## config.mk

```make
export PLATFORM = asap7
export DESIGN_NAME = radix5_stage_ctrl
export DESIGN_NICKNAME = d
export VERILOG_FILES = /design/src/rtl/radix5_stage_ctrl_pkg.sv /design/src/rtl/r5_valid_dly.sv /design/src/rtl/radix5_stage_ctrl.sv
export SDC_FILE = /design/constraint.sdc
export NUM_CORES = 1
export LEC_CHECK = 0
export BUFFER_PORTS_ARGS = -buffer_cell BUFx2_ASAP7_75t_R
export CAP_MARGIN = 20
export CORE_ASPECT_RATIO = 0.8
export CORE_MARGIN = 2
export CORE_UTILIZATION = 53
export CORNER = BC
export DETAILED_ROUTE_END_ITERATION = 8
export PLACE_DENSITY = 0.78
export SYNTH_ARGS = -nofsm -noshare
export SYNTH_HDL_FRONTEND = slang
export SYNTH_HIERARCHICAL = 1
export SYNTH_MINIMUM_KEEP_SIZE = 0
export SYNTH_SLANG_ARGS = --single-unit
```

## constraint.sdc

```tcl
# times in ps, capacitances in fF
create_clock -name clk -period 1300 [get_ports clk]
set_input_delay 195 -clock clk [delete_from_list [all_inputs] [get_ports clk]]
set_output_delay 195 -clock clk [all_outputs]
set_load 2 [all_outputs]
```

## src/rtl/radix5_stage_ctrl_pkg.sv

```systemverilog
// Shared definitions for the radix-5 stage controller: FSM states,
// the number of butterfly input slots and the default butterfly latency.
package radix5_stage_ctrl_pkg;

  localparam int R5_SLOTS          = 5;
  localparam int R5_BF_LAT_DEFAULT = 9;

  typedef enum logic [1:0] {
    ST_IDLE,
    ST_COLLECT,
    ST_DRAIN
  } r5_state_e;

endpackage

```

## src/rtl/r5_valid_dly.sv

```systemverilog
// Fixed-depth 1-bit delay line that tracks the butterfly result valid
// alongside the external butterfly pipeline.
module r5_valid_dly #(
  parameter int DEPTH = 9
) (
  input  logic clk,
  input  logic rst,
  input  logic din_i,
  output logic dout_o
);

  logic [DEPTH-1:0] sr_q;

  // Shift the valid bit one stage per cycle; reset flushes every stage
  always_ff @(posedge clk or posedge rst) begin
    if (rst) begin
      sr_q <= '0;
    end else begin
      sr_q[0] <= din_i;
      for (int i = 1; i < DEPTH; i++) begin
        sr_q[i] <= sr_q[i-1];
      end
    end
  end

  assign dout_o = sr_q[DEPTH-1];

endmodule

```

## src/rtl/radix5_stage_ctrl.sv

```systemverilog
// Radix-5 stage controller: groups incoming samples into five-slot
// butterflies, issues them back-to-back, and tracks frame completion.
module radix5_stage_ctrl
  import radix5_stage_ctrl_pkg::*;
#(
  parameter int DW     = 32,
  parameter int BF_LAT = R5_BF_LAT_DEFAULT,
  parameter int NBF    = 5
) (
  input  logic                   clk,
  input  logic                   rst,
  input  logic                   in_valid,
  input  logic                   in_sof,
  input  logic [DW-1:0]          in_re,
  input  logic [DW-1:0]          in_img,
  output logic                   in_ready,
  output logic [R5_SLOTS*DW-1:0] bf_re,
  output logic [R5_SLOTS*DW-1:0] bf_img,
  output logic                   bf_go,
  output logic [2:0]             bf_idx,
  output logic                   res_valid,
  output logic                   frame_done,
  output logic                   err_sof
);

  localparam logic [2:0] LAST_SLOT = 3'(R5_SLOTS - 1);
  localparam logic [2:0] LAST_BF   = 3'(NBF - 1);
  localparam logic [3:0] LAT_LOAD  = 4'(BF_LAT);

  r5_state_e state_q, state_d;

  logic [2:0] slot_q, slot_d;
  logic [2:0] bfCnt_q, bfCnt_d;
  logic [3:0] drainCnt_q, drainCnt_d;

  logic [DW-1:0] slotRe_q [R5_SLOTS-1];
  logic [DW-1:0] slotRe_d [R5_SLOTS-1];
  logic [DW-1:0] slotIm_q [R5_SLOTS-1];
  logic [DW-1:0] slotIm_d [R5_SLOTS-1];

  logic [R5_SLOTS*DW-1:0] bfRe_q, bfRe_d, bfIm_q, bfIm_d;
  logic                   bfGo_q, bfGo_d;
  logic [2:0]             bfIdx_q, bfIdx_d;
  logic                   errSof_q, errSof_d;

  logic accept, firstSlot, sofErr, restart, collectStore, issue, lastIssue;

  // Decode the handshake into the events that steer both FSM and datapath
  always_comb begin
    accept       = in_valid & in_ready;
    firstSlot    = (slot_q == '0) && (bfCnt_q == '0);
    sofErr       = (state_q == ST_COLLECT) && accept && in_sof && !firstSlot;
    restart      = ((state_q == ST_IDLE) && accept && in_sof) || sofErr;
    collectStore = (state_q == ST_COLLECT) && accept && !sofErr;
    issue        = collectStore && (slot_q == LAST_SLOT);
    lastIssue    = issue && (bfCnt_q == LAST_BF);
  end

  // FSM state register
  always_ff @(posedge clk or posedge rst) begin
    if (rst) begin
      state_q <= ST_IDLE;
    end else begin
      state_q <= state_d;
    end
  end

  // FSM next state: a frame starts on sof, ends after the last butterfly drains
  always_comb begin
    state_d = state_q;
    unique case (state_q)
      ST_IDLE:    if (restart)            state_d = ST_COLLECT;
      ST_COLLECT: if (lastIssue)          state_d = ST_DRAIN;
      ST_DRAIN:   if (drainCnt_q == '0)   state_d = ST_IDLE;
      default:                            state_d = ST_IDLE;
    endcase
  end

  // FSM outputs: backpressure while draining, done when the final result lands
  always_comb begin
    in_ready   = (state_q != ST_DRAIN);
    frame_done = (state_q == ST_DRAIN) && (drainCnt_q == '0);
  end

  // Datapath next state: slot fill, butterfly issue and drain countdown
  always_comb begin
    slot_d     = slot_q;
    bfCnt_d    = bfCnt_q;
    drainCnt_d = drainCnt_q;
    slotRe_d   = slotRe_q;
    slotIm_d   = slotIm_q;
    bfRe_d     = bfRe_q;
    bfIm_d     = bfIm_q;
    bfIdx_d    = bfIdx_q;
    bfGo_d     = issue;
    errSof_d   = sofErr;

    if (restart) begin
      slotRe_d[0] = in_re;
      slotIm_d[0] = in_img;
      slot_d      = 3'd1;
      bfCnt_d     = '0;
    end else if (collectStore) begin
      if (issue) begin
        for (int k = 0; k < R5_SLOTS - 1; k++) begin
          bfRe_d[k*DW +: DW] = slotRe_q[k];
          bfIm_d[k*DW +: DW] = slotIm_q[k];
        end
        bfRe_d[(R5_SLOTS-1)*DW +: DW] = in_re;
        bfIm_d[(R5_SLOTS-1)*DW +: DW] = in_img;
        bfIdx_d = bfCnt_q;
        slot_d  = '0;
        bfCnt_d = lastIssue ? 3'd0 : bfCnt_q + 3'd1;
      end else begin
        slotRe_d[slot_q[1:0]] = in_re;
        slotIm_d[slot_q[1:0]] = in_img;
        slot_d = slot_q + 3'd1;
      end
    end

    if (lastIssue) begin
      drainCnt_d = LAT_LOAD;
    end else if ((state_q == ST_DRAIN) && (drainCnt_q != '0)) begin
      drainCnt_d = drainCnt_q - 4'd1;
    end
  end

  // Datapath registers
  always_ff @(posedge clk or posedge rst) begin
    if (rst) begin
      slot_q     <= '0;
      bfCnt_q    <= '0;
      drainCnt_q <= '0;
      for (int k = 0; k < R5_SLOTS - 1; k++) begin
        slotRe_q[k] <= '0;
        slotIm_q[k] <= '0;
      end
      bfRe_q   <= '0;
      bfIm_q   <= '0;
      bfGo_q   <= 1'b0;
      bfIdx_q  <= '0;
      errSof_q <= 1'b0;
    end else begin
      slot_q     <= slot_d;
      bfCnt_q    <= bfCnt_d;
      drainCnt_q <= drainCnt_d;
      slotRe_q   <= slotRe_d;
      slotIm_q   <= slotIm_d;
      bfRe_q     <= bfRe_d;
      bfIm_q     <= bfIm_d;
      bfGo_q     <= bfGo_d;
      bfIdx_q    <= bfIdx_d;
      errSof_q   <= errSof_d;
    end
  end

  r5_valid_dly #(
    .DEPTH (BF_LAT)
  ) u_valid_dly (
    .clk    (clk),
    .rst    (rst),
    .din_i  (bfGo_q),
    .dout_o (res_valid)
  );

  assign bf_re   = bfRe_q;
  assign bf_img  = bfIm_q;
  assign bf_go   = bfGo_q;
  assign bf_idx  = bfIdx_q;
  assign err_sof = errSof_q;

endmodule

```

After elaboration in Yosys (flattened, before gate mapping)
Cells that the tools add are included.

Bits in latches: 0. Memories: 0. Bits in registers: 602. Memory bits (read-only): 0. Output and inout bits: 328. Bits in writable memories: 0.

Shift operators: 0. Bitwise logic cells: 4. Equal/unequal tests: 9. Multiply operators: 0. Mux-type cells: 23. Magnitude comparators: 2. Div/mod/pow operators: 0. Reduce and logical (&&, ||, !) cells: 28. $add $sub $neg: 3.

Operators by type and width (number): 128-bit 2-to-1 mux (4); 128-bit bitwise mux (2); 32-bit 2-to-1 mux (3); 32-bit demux with 2-bit select (1); 3-bit 2-to-1 mux (7); 1-bit logical AND (12); 3-bit AND reduction (3); 4-bit 2-to-1 mux (2); 2-bit != test (second input constant) (4); 3-bit by 1-bit adder with 3-bit output (second input constant) (2); 3-bit equality test (second input constant) (2); 3-bit zero test (2); 2-bit 2-to-1 mux (3); 2-bit one-hot mux with 3 select lines (1); 2-bit nonzero test (3); 4-bit zero test (1); 2-bit AND reduction (2); 4-bit nonzero test (1); 4-bit by 1-bit subtractor with 4-bit output (second input constant) (1); 3-bit greater-or-equal comparator (second input constant) (1); 3-bit by 1-bit less-than comparator with 1-bit output (second input constant) (1); 2-bit inverter with 3-bit output (1); 2-bit by 1-bit equality test with 1-bit output (second input constant) (1); 2-bit equality test (second input constant) (1); other kinds (6) (8).

Longest topological paths before layout
Gate-level depths: netlist of run 1.

Depth in word-level cells: 13. Gate-level depth with buffers: 8. Gate-level depth less buffers: 4.

By module
The synthesis of run 1 kept the hierarchy.

By module, submodules not included: radix5_stage_ctrl (instances 1, cells an instance 2525, sequential area each 224.794 µm², area each 405.368 µm²); r5_valid_dly (instances 1, cells an instance 20, sequential area each 3.412 µm², area each 4.184 µm²).

Least setup slack after synthesis of run 1
No wires, ideal clock.

Kind: input to register. Start point: input port in_valid. End point: register bfIm_q[100], in the netlist bf_img[100]. Arrival: 338.7 ps. Cell stages on the path: 8. Path buffers: 4. Slack: 946.3 ps. Cells stage by stage: BUFx3 -> INVx2 -> OR5x1 -> AO21x1 -> BUFx6f -> BUFx12f -> BUFx12f -> AOI21x1.

Word-level cells in the longest chain between the ends: 8. Elaborated cells between the ends (all ways): 12. Classes of those cells: bitwise (2); reduce/logical (10).

RTL lines: start: declaration (RTL line radix5_stage_ctrl.sv:12) `input logic in_valid,`; 1-bit bitwise AND (*) (RTL line radix5_stage_ctrl.sv:50) `accept = in_valid & in_ready;`; 1-bit logical AND (RTL line radix5_stage_ctrl.sv:52, radix5_stage_ctrl.sv:54); 1-bit logical AND (2 in series) (RTL line radix5_stage_ctrl.sv:52) `sofErr = (state_q == ST_COLLECT) && accept && in_sof && !firstSlot;`; 1-bit zero test (RTL line radix5_stage_ctrl.sv:54) `collectStore = (state_q == ST_COLLECT) && accept && !sofErr;`; 1-bit logical AND (RTL line radix5_stage_ctrl.sv:54); 1-bit logical AND (RTL line radix5_stage_ctrl.sv:55) `issue = collectStore && (slot_q == LAST_SLOT);`; 3-bit AND reduction (no source line) (*); end signal: assignment (RTL line radix5_stage_ctrl.sv:150) `bfIm_q <= bfIm_d;`; end: declaration (RTL line radix5_stage_ctrl.sv:41) `logic [R5_SLOTS*DW-1:0] bfRe_q, bfRe_d, bfIm_q, bfIm_d;`.

Mark *: on every way between the ends. The rest lies on a longest branch, timed or not. A chain may end at the register's enable or synchronous reset.

Worst setup path in the final report of run 1
Start point: input port in_sof. End point: register slotRe_q[83] (netlist name).

Word-level cells in the longest chain between the ends: 7. Elaborated cells between the ends (all ways): 10. Classes of those cells: bitwise (2); reduce/logical (8).

RTL lines: start: declaration (RTL line radix5_stage_ctrl.sv:13) `input logic in_sof,`; 1-bit logical AND (2 in series) (RTL line radix5_stage_ctrl.sv:52); 1-bit zero test (RTL line radix5_stage_ctrl.sv:54); 1-bit logical AND (RTL line radix5_stage_ctrl.sv:54); 1-bit logical AND (RTL line radix5_stage_ctrl.sv:55); 1-bit inverter (no source line); 3-bit AND reduction (no source line) (*); end signal: assignment (RTL line radix5_stage_ctrl.sv:147) `slotRe_q <= slotRe_d;`; end: declaration (RTL line radix5_stage_ctrl.sv:36) `logic [DW-1:0] slotRe_q [R5_SLOTS-1];`.

Marks and branches as above.

==> metrics.txt, run 1 <==
Leakage=242.9 nW; CTS clk-pin slew, worst paths=15 ps; # resized after CTS=0; M4 WL=1703 um; post-synthesis sequential area ratio=0.5572; Tot GR Track Use=0.1155; f_max=1.616 GHz; synthesized flop and latch total=602; DR vias/cell=7.916; Setup TNS=0 ps; fraction of layout cells with a size suffix above 1=0.2650; post-synthesis to final-layout area growth=12.79%; Post-Syn Area=409.6 um^2; class of the most critical setup path=input pin to flip-flop; Arrival @ worst endpoint=685 ps; Slew Limit Headroom=-0.01842; IO Pins=396; commonest non-fill, non-tap cells in the layout=602 x DFFASRHQNx1, 602 x TIEHIx1, 464 x INVx1, 454 x AOI21x1, 398 x BUFx2; Hold Path Class=flip-flop to flip-flop; post-route minimum period=618.8 ps; max_cap viols=0; ANT cells=0; post-synth top area share=0.5572; per-cell routed wire length=2.809 um; setup bufs post-CTS=0; synth top area cells=DFFASRHQNx1 56%, AOI21x1 13%, OA211x2 9.3%, INVx1 5.0%, AND3x1 2.9%; CP Launch Type=input pin; area of the die=1012 um^2; global-route wire length before repair=15,000 um; Critical Path RT=1366 ps; crit-path max FO=164; Site Rows=91; RSZ-0062 raised after global routing=false; CTS Buf Count=30; Worst path max stage delay=92 ps; Max H-tree Level=1; pin count of the biggest net entering global routing=172; gp weighted congestion=0.5799; total congestion overflow=0; Core Region=761.6 um^2; mean post-synth cell area=0.1609 um^2; final net count=3,422; CP dominant cell by count=BUFx3; Initial DRC Count=1,147; CTS Buffer Depth=3; wl on M2=3432 um; YS warnings=33; detailed-route via count=28,536; cell taking the most area after synthesis=DFFASRHQNx1; CP top delay family=buffers and inverters; Async SR Flop Fraction=1.000; placed cell count=3,549; drt drc=0; M3 wire len=4522 um; CTS tree=built; CP max stage cell=NAND2x2; drt pass-1 iters=4; Buf/Inv on CP=5; setup violators final=0; Peak VDD IR=0.002091 V; Worst Tran Pin Value=325.9 ps; Die X-Extent=35.08 um; crit path cell chain=BUFx2, INVx1, AO21x2, BUFx3, BUFx6f, NAND2x2, BUFx3, AOI21x1; die height=28.86 um; fillers=3,928; Synth cell types=34; Pwr per Cell Area=6442 nW/um^2; post-route insts no fill=3,605; dpl hpwl=6903 um; TritonCTS sink count=602; CTS root buf=BUFx8; Final Cycle Share=0.4760; Clock Latency Late Sink=82 ps; Initial Util=0.5378; Final ANT Viol Nets=0; drt total wl=10,130 um; vias in the first global route=24,044; crit end category=flip-flop; hold buffers post-CTS=0; port buffer count=395; failing checks=max-slew violations; status=finished, violations left; Final Hold Viols=0; Synth Instances=2,545; Setup Skew=9.987 ps; prevailing post-synth register cell=DFFASRHQNx1; max-slew violations=19
## layer usage
metal,track usage,vias to the layer above,part of all wire
M4,0.04075,361,0.17
M7,0,-,0
M2,0.2966,15808,0.34
M5,0.02892,0,0.046
M1,-,9579,-
M6,0,0,0
M3,0.2074,2788,0.45
## through the flow
stage	instance area (um^2)	util	hold slack, ps	power, mW	setup WS (ps)
final	461.9	0.6066	31.31	2.976	681.2
after global routing	461.9	0.6066	31.69	3.066	708.2
after CTS	461.6	0.6061	29.11	2.980	729.4
after detailed placement	449.0	0.5896	34.63	2.494	653.8
after global placement	449.0	0.5896	33.72	2.478	654.2
after floorplan	435.8	-	34.25	2.230	534.9
## path summary, 6_finish.rpt
path,startpoint,endpoint,slack (ps),depth (start not counted)
hold / removal,bf_go$_DFF_PP0_,u_valid_dly/sr_q[0]$_DFF_PP0_,31,1
setup reg to reg,slot_q[1]$_DFFE_PP0P_,slotRe_q[83]$_DFFE_PP0P_,697,8
min in group asynchronous,rst,u_valid_dly/sr_q[8]$_DFF_PP0_,120,2
setup / recovery,in_sof,slotRe_q[83]$_DFFE_PP0P_,681,8
hold reg to reg,bf_go$_DFF_PP0_,u_valid_dly/sr_q[0]$_DFF_PP0_,31,1
max in group asynchronous,rst,bf_re[30]$_DFFE_PP0P_,933,5
## logic make-up (layout without fill, tap and decap cells)
family | after synthesis | in the layout | share of synthesized area
compound gates | 922 | 922 | 0.2603
buf+inv | 717 | 949 | 0.1136
flops | 602 | 602 | 0.5572
simple gates | 300 | 300 | 0.06782
other cells | 2 | 602 | 0.0002136
xor+xnor | 2 | 2 | 0.0007832
## flip-flops by register name, summed over array words and instances, names as in the netlist
signal and cells:
bf_img 160, bf_re 160, slotIm_q 128, slotRe_q 128, u_valid_dly/sr_q 9, drainCnt_q 4
bfCnt_q 3, bf_idx 3, slot_q 3, state_q 2, bf_go 1, err_sof 1
## power by group
part | leakage [nW] | total (mW) | internal (mW) | switching (mW)
Clock | 12.0 | 0.499 | 0.249 | 0.250
Sequential | 75.0 | 1.47 | 1.21 | 0.258
Combinational | 156 | 1.01 | 0.434 | 0.572
Total | 243 | 2.98 | 1.90 | 1.08
## Yosys cell counts, types with 6 or more instances
master       instances
BUFx6f              10
OA21x2              65
AOI21x1            454
INVx3               10
AND4x1               6
OR4x1               70
BUFx2              155
BUFx3               35
INVx1              465
BUFx4f               8
OA211x2            327
BUFx12f             33
OR3x1               69
AO21x1               6
OAI21x1             65
DFFASRHQNx1        602
AND3x1             134
## layout make-up
| class | instances | area (um^2) | area share |
|---|---|---|---|
| Timing Repair Buffer | 418 | 31.68 | 0.06859 |
| Multi-Input combinational cell | 1224 | 135.3 | 0.2928 |
| Clock inverter | 14 | 1.473 | 0.003188 |
| Tie cell | 602 | 26.33 | 0.05700 |
| Inverter | 476 | 21.20 | 0.04589 |
| Sequential cell | 602 | 228.2 | 0.4940 |
| Clock buffer | 41 | 11.12 | 0.02408 |
| Tap cell | 228 | 6.648 | 0.01439 |
## worst register-to-register path, stage delays in order (launching register included)
cell,delay [ps]
DFFASRHQNx1,39
BUFx3,30
AND3x1,61
AO21x2,58
BUFx3,63
BUFx6f,65
NAND2x2,136
BUFx3,58
AOI21x1,82
Power figures use the tool's default switching activity.
==> run 2, diff against run 1 <==
--- a/config.mk
+++ b/config.mk
@@ -5,6 +5,7 @@
 export SDC_FILE = /design/constraint.sdc
 export NUM_CORES = 1
 export LEC_CHECK = 0
+export ABC_AREA = 1
 export BUFFER_PORTS_ARGS = -buffer_cell BUFx2_ASAP7_75t_R
 export CAP_MARGIN = 20
 export CORE_ASPECT_RATIO = 0.8
==> constraint.sdc (replaced) <==
# times in ps, capacitances in fF
create_clock -name clk -period 510 [get_ports clk]
set_input_delay 76.5 -clock clk [delete_from_list [all_inputs] [get_ports clk]]
set_output_delay 76.5 -clock clk [all_outputs]
set_load 2 [all_outputs]
==> metrics.txt, run 2 <==
status=completed; mean post-synth cell area=0.1549 um^2; prevailing post-synth register cell=DFFASRHQNx1; most common cell in the netlist=DFFASRHQNx1; gp weighted congestion=0.5648; final net count=3,516; drt drc=0; area of the die=1001 um^2; Setup Skew=8.591 ps; Peak VDD IR=0.007242 V; hold buffers post-CTS=0; cell taking the most area after synthesis=DFFASRHQNx1; CTS tree=built; M3 wire len=4042 um; CTS Buffer Depth=3; Critical Path RT=580 ps; Final Hold Viols=0; max-slew violations=0; crit-path max FO=97; die height=28.70 um; M4 WL=1150 um; CP top delay family=simple AND/OR/NAND/NOR gates; Site Rows=90; Synth cell types=26; Core Region=748.0 um^2; Commonest cells post-synth=602 x DFFASRHQNx1, 517 x AO21x1, 339 x INVx1, 277 x NOR2x1, 265 x NAND2x1; global-route wire length before repair=13,070 um; synthesized flop and latch total=602; post-synthesis sequential area ratio=0.5645; Arrival @ worst endpoint=405 ps; setup violators final=0; total congestion overflow=0; # resized after CTS=0; Die X-Extent=34.88 um; Hold Path Class=input pin to asynchronous set/reset pin; drt pass-1 iters=4; RSZ-0062 raised after global routing=false; detailed-route via count=25,780; per-cell routed wire length=2.311 um; max_cap viols=0; fraction of layout cells with a size suffix above 1=0.1534; post-synth top area share=0.5645; Slew Limit Headroom=0.2354; Post-Syn Area=404.3 um^2; IO Pins=396; YS warnings=33; port buffer count=395; final core occ=0.6224; commonest non-fill, non-tap cells in the layout=602 x DFFASRHQNx1, 602 x TIEHIx1, 517 x AO21x1, 397 x BUFx2, 338 x INVx1; DR vias/cell=6.977; Final ANT Viol Nets=0; Setup TNS=0 ps; wl on M2=3001 um; Worst path max stage delay=72 ps; CTS root buf=BUFx8; vias in the first global route=22,439; Async SR Flop Fraction=1.000; Initial DRC Count=1,079; Initial Util=0.5405; crit path cell chain=NAND2x1, OR2x2, NOR2x2, NAND2x2, BUFx6f, NOR2x1, AO21x1; TritonCTS sink count=602; crit end category=flip-flop; post-synthesis to final-layout area growth=15.15%; pin count of the biggest net entering global routing=117; Pwr per Cell Area=15,520 nW/um^2; CP Launch Type=flip-flop; dpl hpwl=6053 um; ANT cells=0; synth top area cells=DFFASRHQNx1 56%, AO21x1 11%, NAND3x1 7.8%, NOR2x1 6.0%, NAND2x1 5.7%; setup bufs post-CTS=0; Synth Instances=2,610; Worst Tran Pin Value=244.7 ps; drt total wl=8538 um; Clock Latency Late Sink=77 ps; post-route minimum period=335.1 ps; CP max stage cell=DFFASRHQNx1; class of the most critical setup path=flip-flop to flip-flop; Final Cycle Share=0.6571; Leakage=200.3 nW; CTS Buf Count=29; Buf/Inv on CP=1; Tot GR Track Use=0.09958; f_max=2.984 GHz; Max H-tree Level=1; CTS clk-pin slew, worst paths=18 ps
## run 2: report_power, final
group / internal [mW] / switching (mW) / leakage [nW]
combinational: 1.15 / 1.65 / 122
clock: 0.592 / 0.620 / 11.2
sequential: 2.76 / 0.442 / 66.9
total: 4.51 / 2.72 / 200
## run 2: layer usage
metal	vias to the layer above	part of all wire	global-route usage
M6	0	0.00035	0
M3	1943	0.47	0.1958
M5	4	0.040	0.02045
M7	-	0	0
M2	14302	0.35	0.2435
M4	339	0.13	0.03053
M1	9192	-	-
## run 2: logic make-up after synthesis
logic type,Yosys count,synth area share
buffers and inverters,592,0.08735
other,2,0.0002164
DFF,602,0.5645
and+or+nand+nor,817,0.2126
xor gates and xnor gates,3,0.001190
AOI/OAI and AO/OA,594,0.1341
## run 2: final timing paths
check	depth (start not counted)	slack (ps)	endpoint	start
min	2	9	u_valid_dly/sr_q[6]$_DFF_PP0_	rst
max	7	175	bf_img[6]$_DFFE_PP0P_	slot_q[0]$_DFFE_PP0P_
max in group asynchronous	4	321	bf_img[7]$_DFFE_PP0P_	rst
min in group clk	3	20	err_sof$_DFF_PP0_	in_valid
min reg2reg	1	31	u_valid_dly/sr_q[0]$_DFF_PP0_	bf_go$_DFF_PP0_
max reg2reg	7	175	bf_img[6]$_DFFE_PP0P_	slot_q[0]$_DFFE_PP0P_
## run 2: per-stage QoR
| stage | instance area [um^2] | total power [mW] | cells | worst slack, ps | hold slack (ps) |
|---|---|---|---|---|---|
| floorplan | 430.5 | 5.352 | 3210 | 56.82 | 34.25 |
| finish | 465.5 | 7.224 | 3695 | 174.9 | 8.691 |
| global route | 465.5 | 7.471 | 3695 | 166.4 | 5.697 |
| global placement | 452.5 | 6.027 | 3640 | 154.9 | 32.68 |
| detailed placement | 452.9 | 6.072 | 3642 | 185.9 | 32.82 |
| CTS | 465.2 | 7.262 | 3694 | 193.8 | 4.791 |
## run 2: layout make-up
type | count | area, um^2
Tie cell | 602 | 26.33
Sequential cell | 602 | 228.2
Tap cell | 226 | 6.590
Multi-Input combinational cell | 1414 | 140.9
Timing Repair Buffer | 450 | 35.53
Clock inverter | 15 | 1.968
Clock buffer | 37 | 10.29
Inverter | 349 | 15.70
Fill cell | 3723 | 282.4
==> run 3, diff against run 2 <==
==> constraint.sdc (replaced) <==
# times in ps, capacitances in fF
create_clock -name clk -period 285 [get_ports clk]
set_input_delay 42.75 -clock clk [delete_from_list [all_inputs] [get_ports clk]]
set_output_delay 42.75 -clock clk [all_outputs]
set_load 2 [all_outputs]
==> metrics.txt, run 3 (synthesized netlist as in run 2, its figures left out) <==
DR vias/cell=6.909; final net count=3,729; global-route wire length before repair=13,780 um; Final ANT Viol Nets=0; Peak VDD IR=0.009076 V; drt pass-1 iters=4; vias in the first global route=23,554; CP Launch Type=flip-flop; final core occ=0.6455; final worst slack=-6.426 ps; DP Worst Slack=34.05 ps; CTS tree=built; Worst path max stage delay=60 ps; Max Used Layer=M5; Final Hold Viols=0; setup violators final=8; max_cap viols=0; worst hold stages=4; Tot GR Track Use=0.1054; status=finished, violations left; dpl hpwl=6361 um; Core Region=748.0 um^2; total congestion overflow=0; Clock Latency Late Sink=81 ps; Design Area, Final=482.8 um^2; Initial Util=0.5405; M4 WL=1205 um; area of the die=1001 um^2; Leakage=214.1 nW; Setup Skew=12.76 ps; Setup TNS=-14.13 ps; per-cell routed wire length=2.314 um; CTS Buf Count=29; pin count of the biggest net entering global routing=92; Max H-tree Level=1; Worst Tran Pin Value=201.9 ps; post-route minimum period=291.4 ps; CTS root buf=BUFx8; WP depth=8; post-synthesis to final-layout area growth=19.44%; M3 wire len=4420 um; Buf/Inv on CP=1; fraction of layout cells with a size suffix above 1=0.2028; Critical Path RT=354 ps; die height=28.70 um; RSZ-0062 raised after global routing=false; CP top delay family=simple AND/OR/NAND/NOR gates; CP max stage cell=DFFASRHQNx1; Final Cycle Share=1.023; commonest non-fill, non-tap cells in the layout=602 x DFFASRHQNx1, 602 x TIEHIx1, 574 x BUFx2, 517 x AO21x1, 338 x INVx1; placed instance area=457.6 um^2; f_max=3.431 GHz; CTS clk-pin slew, worst paths=15 ps; TritonCTS sink count=602; drt total wl=9044 um; detailed-route via count=27,006; port buffer count=395; Site Rows=90; crit path cell chain=NAND2x1, NOR2x1, NAND2x1, NAND2x2, NAND2x2, BUFx24, NOR2x1, AO21x1; drt drc=0; ANT cells=0; failing checks=negative setup slack; Slew Limit Headroom=0.3692; Die X-Extent=34.88 um; Register-to-Register Path Depth=8; Pwr per Cell Area=27,180 nW/um^2; wl on M2=3063 um; Power, Total=13.12 mW; Hold Path Class=input pin to flip-flop; Initial DRC Count=747; crit end category=flip-flop; crit-path max FO=91; CTS Buffer Depth=3; gp weighted congestion=0.5748; IO Pins=396; class of the most critical setup path=flip-flop to flip-flop; max-slew violations=0; Arrival @ worst endpoint=360 ps
[run 3: layout make-up]
class | count | area (um^2)
sequential | 602 | 228.2
multi-input combinational | 1414 | 140.9
tap | 226 | 6.590
timing repair buffer | 663 | 52.72
clock inverter | 12 | 1.458
tie | 602 | 26.33
inverter | 349 | 15.73
clock buffer | 41 | 10.85
fill | 3563 | 265.1
[run 3: where the power goes]
| part | internal (mW) | leakage (nW) | total, mW | switching, mW |
|---|---|---|---|---|
| Sequential | 4.94 | 66.9 | 5.74 | 0.801 |
| Combinational | 2.17 | 136 | 5.18 | 3.01 |
| Clock | 1.10 | 11.5 | 2.20 | 1.10 |
| Total | 8.21 | 214 | 13.1 | 4.91 |
[run 3: timing repair]
action                                  CTS  global route
hold buffers                            172             3
resized for setup                         0             1
endpoints found under the setup margin    0             2
endpoints found under the hold margin   397             4
setup buffers                             0             1
[run 3: worst reg2reg max path: stages (launching register included)]
cell,delay (ps)
DFFASRHQNx1,60
NAND2x1,27
NOR2x1,12
NAND2x1,17
NAND2x2,11
NAND2x2,19
BUFx24,27
NOR2x1,85
AO21x1,20
[run 3: worst paths after layout]
path / to / slack, ps / startpoint
min in group asynchronous: u_valid_dly/sr_q[1]$_DFF_PP0_ / 11 / rst
min reg2reg: u_valid_dly/sr_q[0]$_DFF_PP0_ / 26 / bf_go$_DFF_PP0_
min: slotRe_q[36]$_DFFE_PP0P_ / 3 / in_re[4]
max: bf_re[57]$_DFFE_PP0P_ / -6 / bfCnt_q[0]$_DFFE_PP0P_
max reg2reg: bf_re[57]$_DFFE_PP0P_ / -6 / bfCnt_q[0]$_DFFE_PP0P_
max in group asynchronous: slotRe_q[126]$_DFFE_PP0P_ / 132 / rst
[run 3: routing by layer]
metal | up-vias | GRT usage
M3 | 2102 | 0.2123
M4 | 345 | 0.02754
M5 | 0 | 0.02166
M2 | 14940 | 0.2560
M7 | - | 0
M6 | 0 | 0
M1 | 9619 | -
[run 3: through the flow]
| stage | hold slack, ps | cells |
|---|---|---|
| finish | 2.773 | 3909 |
| global route | 0.4356 | 3909 |
| CTS | 0.1094 | 3905 |
| detailed placement | 33.86 | 3680 |
| global placement | 33.52 | 3680 |
| floorplan | 33.19 | 3210 |
